`src/rtl/multi_input_arbiter_pkg.sv`:
```
// Shared definitions for the round-robin fan-in arbiter: FSM encodings and
// the default grant hold limit.
package multi_input_arbiter_pkg;

  typedef enum logic [1:0] {
    ST_IDLE = 2'd0,
    ST_BUSY = 2'd1,
    ST_GAP  = 2'd2
  } arb_state_t;

  localparam int HOLD_MAX_DEF = 4;

endpackage

```
`src/rtl/rr_priority_pick.sv`:
```
// Combinational round-robin pick: first set request bit at or above the
// pointer, wrapping modulo N_REQ.
module rr_priority_pick #(
  parameter int N_REQ = 3,
  parameter int IDX_W = 2
) (
  input  logic [N_REQ-1:0] req,
  input  logic [IDX_W-1:0] ptr,
  output logic             found,
  output logic [IDX_W-1:0] sel
);

  always_comb begin : pick
    int idx;
    idx   = 0;
    found = 1'b0;
    sel   = '0;
    for (int k = 0; k < N_REQ; k++) begin
      idx = int'(ptr) + k;
      if (idx >= N_REQ) idx = idx - N_REQ;
      if (!found && req[idx]) begin
        found = 1'b1;
        sel   = IDX_W'(idx);
      end
    end
  end

endmodule

```
`src/rtl/multi_input_arbiter.sv`:
```
// Round-robin arbiter merging N_REQ requesters onto one registered output
// channel, with a bounded hold time and a mandatory gap between grants.
module multi_input_arbiter
  import multi_input_arbiter_pkg::*;
#(
  parameter int N_REQ    = 3,
  parameter int IDX_W    = 2,
  parameter int DW       = 8,
  parameter int HOLD_MAX = HOLD_MAX_DEF
) (
  input  logic                clk,
  input  logic                rst_n,
  input  logic [N_REQ-1:0]    req,
  input  logic [N_REQ*DW-1:0] din,
  output logic [N_REQ-1:0]    gnt,
  output logic [IDX_W-1:0]    gnt_idx,
  output logic                gnt_vld,
  output logic [DW-1:0]       dout,
  output logic                timeout
);

  arb_state_t       state, state_nxt;
  logic [IDX_W-1:0] ptr, ptr_nxt;
  logic [7:0]       hold, hold_nxt;
  logic [N_REQ-1:0] gnt_nxt;
  logic [IDX_W-1:0] idx_nxt;
  logic             vld_nxt;
  logic [DW-1:0]    dout_nxt;
  logic             to_nxt;
  logic             pick_found;
  logic [IDX_W-1:0] pick_sel;

  rr_priority_pick #(
    .N_REQ (N_REQ),
    .IDX_W (IDX_W)
  ) u_pick (
    .req   (req),
    .ptr   (ptr),
    .found (pick_found),
    .sel   (pick_sel)
  );

  always_ff @(posedge clk or negedge rst_n) begin
    if (!rst_n) begin
      state   <= ST_IDLE;
      ptr     <= '0;
      hold    <= '0;
      gnt     <= '0;
      gnt_idx <= '0;
      gnt_vld <= 1'b0;
      dout    <= '0;
      timeout <= 1'b0;
    end else begin
      state   <= state_nxt;
      ptr     <= ptr_nxt;
      hold    <= hold_nxt;
      gnt     <= gnt_nxt;
      gnt_idx <= idx_nxt;
      gnt_vld <= vld_nxt;
      dout    <= dout_nxt;
      timeout <= to_nxt;
    end
  end

  always_comb begin
    state_nxt = state;
    ptr_nxt   = ptr;
    hold_nxt  = hold;
    gnt_nxt   = gnt;
    idx_nxt   = gnt_idx;
    vld_nxt   = gnt_vld;
    dout_nxt  = dout;
    to_nxt    = 1'b0;
    unique case (state)
      ST_IDLE: begin
        if (pick_found) begin
          gnt_nxt           = '0;
          gnt_nxt[pick_sel] = 1'b1;
          idx_nxt           = pick_sel;
          vld_nxt           = 1'b1;
          hold_nxt          = 8'd1;
          dout_nxt          = din[pick_sel*DW +: DW];
          state_nxt         = ST_BUSY;
        end
      end
      ST_BUSY: begin
        dout_nxt = din[gnt_idx*DW +: DW];
        // A release wins over a simultaneous hold expiry, so timeout stays low.
        if (!req[gnt_idx] || hold == 8'(HOLD_MAX)) begin
          to_nxt    = req[gnt_idx];
          gnt_nxt   = '0;
          idx_nxt   = '0;
          vld_nxt   = 1'b0;
          hold_nxt  = '0;
          ptr_nxt   = (gnt_idx == IDX_W'(N_REQ-1)) ? '0 : gnt_idx + 1'b1;
          state_nxt = ST_GAP;
        end else begin
          hold_nxt = hold + 8'd1;
        end
      end
      ST_GAP: begin
        state_nxt = ST_IDLE;
      end
      default: begin
        state_nxt = ST_IDLE;
      end
    endcase
  end

endmodule
```
`config.mk`:
```
export PLATFORM = asap7
export DESIGN_NAME = multi_input_arbiter
export DESIGN_NICKNAME = d
export VERILOG_FILES = /design/src/rtl/multi_input_arbiter_pkg.sv /design/src/rtl/rr_priority_pick.sv /design/src/rtl/multi_input_arbiter.sv
export SDC_FILE = /design/constraint.sdc
export NUM_CORES = 1
export LEC_CHECK = 0
export ABC_CLOCK_PERIOD_IN_PS = 289
export BUFFER_PORTS_ARGS = -buffer_cell BUFx2_ASAP7_75t_R
export CAP_MARGIN = 40
export CORE_MARGIN = 1.5
export CORE_UTILIZATION = 55
export CORNER = BC
export DETAILED_ROUTE_END_ITERATION = 10
export PLACE_DENSITY = 0.8
export RECOVER_POWER = 100
export SLEW_MARGIN = 20
export SYNTH_ARGS = -nofsm -noshare
export SYNTH_HDL_FRONTEND = slang
export SYNTH_HIERARCHICAL = 1
export SYNTH_MINIMUM_KEEP_SIZE = 0
export SYNTH_SLANG_ARGS = --single-unit
```
`constraint.sdc`:
```
# times in ps, capacitances in fF
create_clock -name clk -period 289 [get_ports clk]
set_clock_uncertainty 10 [all_clocks]
set_input_delay 14.45 -clock clk [delete_from_list [all_inputs] [get_ports clk]]
set_output_delay 14.45 -clock clk [all_outputs]
set_load 3 [all_outputs]
```
==> results.cfg, run 1 <==
[global_routing]
grt_pass1_vias = 1993
overflow = 0
grt_max_degree = 28
grt_usage_pct = 7.458
grt_pass1_wl_um = 946

[route]
detail_route.vias_per_cell = 6.724
firstDrtPassIters = 4
drt-total-wl_um = 594
drt_iter0_drc = 92
drc = 0
ant_nets = 0
vias = 2165
wl_per_cell_um = 1.845

[run]
drv_cap = 0

[yosys]
synth_warnings = 33
yosys.cell_types.count = 35
yosysSeqAreaShare_pct = 40.28
synth-seq-cells = 27
synth.most_common_cell = DFFASRHQNx1
synth_area_leaders = DFFASRHQNx1 (40%), AO21x1 (9.0%), AND2x2 (8.6%), AO222x2 (4.8%), INVx1 (4.3%)
netlist_area_um2 = 25.41
postSynthCellCount = 186
synth_common_cells = DFFASRHQNx1 (27), AO21x1 (26), AND2x2 (25), INVx1 (25), AND3x1 (9)
synth_top_cell_by_area = DFFASRHQNx1
postSynth.asyncResetShare_pct = 100.0
postSynthAreaPerCell_um2 = 0.1366
synth_top_area_share_pct = 40.28
ys.flop_type = DFFASRHQNx1

[timing]
period_share_pct = 86.34
tns_ps = 0
setup_viol = 0
hold_viol_final = 0
drv_slew = 0
worstMarginPinSlew_ps = 92.54
fmax_mhz = 4008
rsz0062_at_grt = no
slew_headroom_pct = 71.08
period_minus_slack_ps = 249.5

[final_layout]
diodes = 0
final_util_pct = 73.77
multi_input_area_um2 = 13.06
layout-area-overhead-vs-synth_pct = 26.96
seqCellArea_um2 = 10.24
fill_cells = 245
fin_nets = 304
stdcell_count = 322
drive_above_1_share_pct = 44.53

[critical_path]
reg2reg_from = ptr[1]
worstSetupPathType = reg2reg
cp_common_cell = INVx1
endpoint_kind = flip-flop
cp_cell_sequence = INVx1, AOI21x1, OA211x2, INVx1, AND3x1, AO222x2, AO21x1, BUFx2
required_ps = 309
r2r_setup_slack_ps = 39
crit_slowest_cell = DFFASRHQNx1
worstPathMaxFanout = 11
worstPathArrival_ps = 269
start_kind = flip-flop
slowest_delay_ps = 44
r2r_end = dout[3]
reg2reg_depth = 8

[floorplanning]
die_area_um2 = 95.98
die_w_um = 9.797
num_io_pins = 44
rows = 24
start_util_pct = 58.10
core_um2 = 43.74
die_h_um = 9.797

[place]
dp.cells = 296
port_buffers = 43
gp_congestion = 0.5245
place.detailed.hpwl_um = 430.4

[clock_tree]
clkSinkCount = 27
clk_path_buf_depth = 2
path_clk_slew_ps = 36
cts_root_buf = BUFx2
htree_levels = 1
cts_buffers = 3
clk_latency_ps = 39
cts_tree = built

[min_path]
worstHoldEndpoint = timeout
min_path_type = in2reg
worstHoldPathCells = 3
worstHoldStart = req[1]

[power]
p_per_area_nw_per_um2 = 26100
p_leak_nw = 15.34
irDropWorstVdd_mv = 5.702

[outcome]
status = complete, no violations
-- cells in the final DEF, fill, tap and decap left out, types with 7 or more instances in the layout --
cell type / instances
BUFx2: 68
INVx1: 27
DFFASRHQNx1: 27
TIEHIx1: 27
AO21x1: 26
AND2x2: 25
AND3x1: 9
AO22x1: 8
AO222x2: 7
-- metal layers --
metal | vias to the layer above | track usage [%] | routed length (µm)
M5 | 0 | 2.757 | 26
M7 | - | 0 | 0
M2 | 1147 | 17.82 | 214
M6 | 0 | 0 | 0
M1 | 816 | - | -
M4 | 28 | 1.957 | 74
M3 | 174 | 13.83 | 278
-- metrics by stage --
stage               cell area [µm²]  power [mW]  setup slack, ps  hold WS (ps)
floorplan                     26.55      0.6765            76.83        -12.45
detailed placement            30.40      0.7487            55.27         19.42
finish                        32.27      0.8420            39.49         3.036
global route                  32.27      0.8704            31.92        0.3035
CTS                           32.24      0.8409            42.06        0.9911
global placement              30.40      0.7446            56.94         19.55
-- critical path, delay by kind of cell, from the launching register on --
| family | cells | cell delay (ps) |
|---|---|---|
| AO/OA/AOI/OAI | 4 | 82 |
| buffers and inverters | 3 | 63 |
| flip-flops | 1 | 44 |
| AND/OR/NAND/NOR | 1 | 40 |
-- final cells by class --
type / instances / share of cell area [%]
tie cells: 27 / 3.660
inverters: 28 / 3.886
flip-flops and latches: 27 / 31.72
multi-input cells: 122 / 40.49
clock inverters: 1 / 0.2711
repair buffers: 66 / 14.96
clock buffers: 3 / 0.6778
well taps: 48 / 4.338
-- worst max path at each step --
stage	from	cells past startpoint	slack (ps)	end
final	ptr[1]	8	39	dout[3]
after global routing	ptr[1]	8	32	dout[3]
after CTS	ptr[1]	8	42	dout[2]
after detailed placement	ptr[1]	7	55	dout[6]
after global placement	ptr[1]	7	57	dout[6]
after floorplan	ptr[1]	9	77	dout[7]
-- where the power goes --
group | internal (mW) | total [mW] | switching [mW]
Combinational | 0.262 | 0.540 | 0.278
Clock | 0.0168 | 0.0622 | 0.0454
Sequential | 0.199 | 0.240 | 0.0404
-- what timing repair did --
item,4_1_cts,5_1_grt
gates resized for setup,0,0
hold buffers,21,1
setup buffers,0,0
hold endpoints to repair,36,1
-- registers in the layout, indices dropped and copies added, names as in the netlist --
signal / cells
ptr: 2
timeout: 1
gnt: 3
hold: 8
state: 2
gnt_vld: 1
dout: 8
gnt_idx: 2
-- cells by family (layout without fill, tap and decap cells) --
logic type                count (synthesis)  in the layout  synth area share (%)
AOI/OAI and AO/OA                        64             64                 28.92
DFF                                      27             27                 40.28
and+or+nand+nor                          56             56                 21.23
other                                     1             27                0.1721
buffers and inverters                    36             98                 8.147
xor gates and xnor gates                  2              2                 1.262
(Power assumes the default switching activity.)
==> inputs of run 2 (changes only) <==
--- a/config.mk
+++ b/config.mk
@@ -8,6 +8,7 @@
 export ABC_CLOCK_PERIOD_IN_PS = 289
 export BUFFER_PORTS_ARGS = -buffer_cell BUFx2_ASAP7_75t_R
 export CAP_MARGIN = 40
+export CORE_ASPECT_RATIO = 0.75
 export CORE_MARGIN = 1.5
 export CORE_UTILIZATION = 55
 export CORNER = BC
==> run 2 against run 1 <==
  * Die area is 0.45% higher
  * Cell area down 0.54%
  * Via count fell by 0.14%
  * Sequential share of layout area increased by 0.17 points
  * Non-clock buffer count did not move
  * Utilization decreased by 1.5 points
  * Total power decreased by 0.34%
  * Combinational power about the same
  * Sequential cell count unchanged
==> results.cfg, run 2 (same netlist as run 1, synthesis figures left out) <==
[outcome]
status = complete, no violations

[place]
place_ws_ps = 54.93
port_buffers = 43
placed_cell_area_um2 = 30.22
place.detailed.hpwl_um = 433.6
dp.cells = 290
gp_congestion = 0.5147

[critical_path]
start_kind = flip-flop
endpoint_kind = flip-flop
crit_slowest_cell = DFFASRHQNx1
worstSetupPathType = reg2reg
worstPathArrival_ps = 274
required_ps = 309
slowest_delay_ps = 44
cp_common_cell = INVx1
r2r_setup_slack_ps = 35
worstPathMaxFanout = 11
cp_cell_sequence = INVx1, AOI21x1, OA211x2, INVx1, AND3x1, AO222x2, AO21x1, BUFx2
reg2reg_depth = 8

[route]
vias = 2162
wl_m3_um = 251
detail_route.vias_per_cell = 6.842
firstDrtPassIters = 4
wl_m2_um = 219
m4_length_um = 69
drc = 0
wl_per_cell_um = 1.804
ant_nets = 0
drt_iter0_drc = 65
drt-total-wl_um = 570

[final_layout]
final_util_pct = 72.28
fin_area_um2 = 32.09
drive_above_1_share_pct = 44.53
reg_top3 = dout: 8 flops, hold: 8 flops, gnt: 3 flops
fin_nets = 304
fill_cells = 254
diodes = 0
stdcell_count = 316
layout_commonest_cell = BUFx2
layout_common_cells = BUFx2 (68), INVx1 (27), DFFASRHQNx1 (27), TIEHIx1 (27), AO21x1 (26)
layout-area-overhead-vs-synth_pct = 26.28

[power]
p_leak_nw = 15.33
finalPower_mw = 0.8391
irDropWorstVdd_mv = 8.135
p_per_area_nw_per_um2 = 26150

[timing]
period_share_pct = 88.00
setup_ws_ps = 34.69
drv_slew = 0
period_minus_slack_ps = 254.3
hold_viol_final = 0
holdWs_ps = 2.739
setup_viol = 0
tns_ps = 0
worstMarginPinSlew_ps = 93.34
rsz0062_at_grt = no
slew_headroom_pct = 70.83
fmax_mhz = 3932

[min_path]
min_path_type = in2reg
worstHoldPathCells = 4

[clock_tree]
clkSinkCount = 27
cts_resized = 0
clk_latency_ps = 39
path_clk_slew_ps = 36
cts_root_buf = BUFx2
clk_path_buf_depth = 2
htree_levels = 1
cts_tree = built
cts_buffers = 3

[global_routing]
grt_usage_pct = 7.213
grt_pass1_wl_um = 915
overflow = 0
grt_pass1_vias = 1897
grt_max_degree = 28

[floorplanning]
start_util_pct = 57.24
die_h_um = 8.887
rows = 21
core_um2 = 44.40
die_w_um = 10.85
die_area_um2 = 96.42
num_io_pins = 44

[run]
drv_cap = 0
-- run 2: cell counts in the layout (fill, tap and decap cells not counted) --
No cell type changed its count.
-- run 2: power by group --
part	leakage, nW	switching [mW]	internal [mW]
clock network	0.196	0.0439	0.0168
registers	2.95	0.0400	0.199
logic	12.2	0.275	0.264
-- run 2: area by class of cell --
cell class                      instances  area [µm²]  share of cell area (%)
Tap cell                               42       1.225                   3.816
Tie cell                               27       1.181                   3.680
Multi-Input combinational cell        122       13.06                   40.71
Inverter                               28       1.254                   3.907
Clock inverter                          1     0.08748                  0.2726
Clock buffer                            3      0.2187                  0.6815
Sequential cell                        27       10.24                   31.89
Timing Repair Buffer                   66       4.826                   15.04
-- run 2: worst max-delay path: cells and delay by family (launching register included) --
family          cells  cell delay [ps]
flops               1               44
simple gates        1               41
compound gates      4               83
buf+inv             3               64
-- run 2: worst paths after layout --
check,startpoint,endpoint
worst max-delay path,ptr[1],dout[3]
worst min-delay path,din[14],dout[6]
worst max register to register,ptr[1],dout[3]
worst min register to register,gnt[0],gnt[0]
max in group asynchronous,rst_n,gnt_idx[0]
min in group asynchronous,rst_n,hold[4]
-- run 2: repair_timing --
item | CTS | global route
hold buffers | 22 | 0
setup buffers | 0 | 0
hold endpoints to repair | 36 | 0
-- run 2: per-layer routing --
metal | share of wire (%) | vias to the layer above | GRT usage (%)
M7 | 0 | - | 0
M6 | 0 | 0 | 0
M5 | 5.3 | 0 | 2.599
M4 | 12 | 32 | 2.116
M3 | 44 | 174 | 13.16
M2 | 38 | 1140 | 17.46
M1 | - | 816 | -
==> inputs of run 3 (changes only) <==
--- a/config.mk
+++ b/config.mk
@@ -10,10 +10,11 @@
 export CAP_MARGIN = 40
 export CORE_ASPECT_RATIO = 0.75
 export CORE_MARGIN = 1.5
-export CORE_UTILIZATION = 55
+export CORE_UTILIZATION = 35
 export CORNER = BC
+export CTS_BUF_LIST = BUFx4_ASAP7_75t_R
 export DETAILED_ROUTE_END_ITERATION = 10
-export PLACE_DENSITY = 0.8
+export PLACE_DENSITY = 0.55
 export RECOVER_POWER = 100
 export SLEW_MARGIN = 20
 export SYNTH_ARGS = -nofsm -noshare
==> run 3 against run 2 <==
  * Combinational power is 2% higher
  * Final cell count is 5.1% higher
  * Register-to-register slack hardly changed
  * Sequential cell count stayed put
  * Count of clock-buffer cells in the layout stayed put
  * Highest routed layer unchanged
  * Largest power group unchanged
  * Sequential power hardly changed
==> results.cfg, run 3 (same netlist as run 1, synthesis figures left out) <==
[clock_tree]
clkSinkCount = 27
clk_latency_ps = 42
htree_levels = 1
clk_path_buf_depth = 2
cts_buffers = 3
cts_tree = built
cts_root_buf = BUFx4
path_clk_slew_ps = 22
cts_setup_buffers = 0

[global_routing]
grt_usage_pct = 5.758
grt_max_degree = 28
grt_pass1_wl_um = 990
grt_pass1_vias = 1995
overflow = 0

[critical_path]
cp_cell_sequence = INVx1, AOI21x1, OA211x2, INVx1, AND3x1, AO222x2, AO21x1, BUFx2
worstPathMaxFanout = 11
reg2reg_depth = 8
critPathBufInv = 3
crit_slowest_cell = DFFASRHQNx1
worstPathArrival_ps = 274
cp_common_cell = INVx1
start_kind = flip-flop
r2r_setup_slack_ps = 35
required_ps = 309
r2r_end = dout[2]
worstSetupPathType = reg2reg
endpoint_kind = flip-flop
slowest_delay_ps = 41
crit_family = compound AO/OA/AOI/OAI gates
reg2reg_from = ptr[1]

[power]
p_clk_share_pct = 8.2
p_comb_share_pct = 64.1
p_per_area_nw_per_um2 = 26300
sw_frac_of_total_pct = 42.21
irDropWorstVdd_mv = 6.161
power_switching_mw = 0.3633
seqPwrFrac_pct = 27.7
intPower_mw = 0.4973
p_leak_nw = 15.62

[floorplanning]
num_io_pins = 44
core_um2 = 68.61
die_area_um2 = 133.3
start_util_pct = 37.04
die_h_um = 10.38
die_w_um = 12.84
rows = 26

[route]
drt_iter0_drc = 35
ant_nets = 0
firstDrtPassIters = 4
drc = 0
wl_per_cell_um = 1.922
vias = 2167
detail_route.vias_per_cell = 6.527
drt-total-wl_um = 638

[final_layout]
diodes = 0
fin_area_um2 = 32.72
drive_above_1_share_pct = 45.36
stdcell_count = 332
layout_commonest_cell = BUFx2
fin_nets = 310
final_util_pct = 47.68
layout_common_cells = BUFx2 (70), INVx1 (27), DFFASRHQNx1 (27), TIEHIx1 (27), AO21x1 (26)
reg_top3 = dout: 8 flops, hold: 8 flops, gnt: 3 flops
layout-area-overhead-vs-synth_pct = 28.74

[place]
gp_congestion = 0.5329
port_buffers = 43
dp.cells = 301
place.detailed.hpwl_um = 464.2
placed_cell_area_um2 = 30.60

[timing]
hold_viol_final = 0
period_share_pct = 87.87
tns_ps = 0
rsz0062_at_grt = no
slew_headroom_pct = 69.86
worstMarginPinSlew_ps = 96.44
setup_viol = 0
period_minus_slack_ps = 254.0
fmax_mhz = 3938
drv_slew = 0

[min_path]
min_path_type = in2reg
worstHoldEndpoint = dout[6]
worstHoldPathCells = 4
worstHoldStart = din[14]

[run]
drv_cap = 0

[outcome]
status = complete, no violations
==> run 3: power by group through the flow <==
| stage | Sequential [mW] | Clock, mW | Combinational, mW |
|---|---|---|---|
| 2_1_floorplan | 0.226 | 0 | 0.451 |
| 3_3_place_gp | 0.244 | 0 | 0.512 |
| 3_5_place_dp | 0.244 | 0 | 0.513 |
| 4_1_cts | 0.240 | 0.0719 | 0.555 |
| 5_1_grt | 0.241 | 0.0750 | 0.576 |
| 6_report | 0.238 | 0.0707 | 0.552 |
==> run 3: worst max-delay path by stage <==
stage                 from       to  slack, ps  cells after the start
floorplan           ptr[1]  dout[7]         77                      9
global placement    ptr[1]  dout[6]         53                      7
detailed placement  ptr[1]  dout[6]         50                      7
CTS                 ptr[1]  dout[2]         36                      8
global route        ptr[1]  dout[2]         28                      8
finish              ptr[1]  dout[2]         35                      8
==> run 3: final cells by class <==
type	instances	area [µm²]
fill	397	35.90
multi-input combinational	122	12.89
sequential	27	10.24
timing repair buffer	72	5.278
tap	52	1.516
inverter	28	1.254
tie	27	1.181
clock buffer	3	0.3062
clock inverter	1	0.05832
==> run 3: metal layers <==
| layer | track usage [%] | vias up | wire, µm | share of wire, % |
|---|---|---|---|---|
| M1 | - | 828 | - | - |
| M2 | 14.46 | 1187 | 281 | 44 |
| M3 | 10.27 | 126 | 282 | 44 |
| M4 | 1.821 | 26 | 52 | 8.2 |
| M5 | 1.594 | 0 | 22 | 3.4 |
| M6 | 0 | 0 | 0 | 0 |
| M7 | 0 | - | 0 | 0 |
==> run 3: worst min-delay path: cells and delay by family <==
kind | cells | cell delay [ps]
buffers and inverters | 1 | 11
AND/OR/NAND/NOR | 1 | 16
AO/OA/AOI/OAI | 2 | 26
==> run 3: stage by stage <==
| stage | power (mW) | hold slack (ps) | setup WS [ps] |
|---|---|---|---|
| 3_5_place_dp | 0.7577 | 19.83 | 49.67 |
| 2_1_floorplan | 0.6765 | -12.45 | 76.83 |
| 3_3_place_gp | 0.7566 | 19.87 | 53.05 |
| 5_1_grt | 0.8930 | 0.9611 | 28.09 |
| 4_1_cts | 0.8674 | 0.4834 | 36.38 |
| 6_report | 0.8606 | 0.8965 | 35.04 |
==> run 3: repair_timing <==
action,CTS,global route
setup endpoints to repair,0,0
resized for setup,0,0
hold endpoints to repair,36,0
hold buffers,27,0
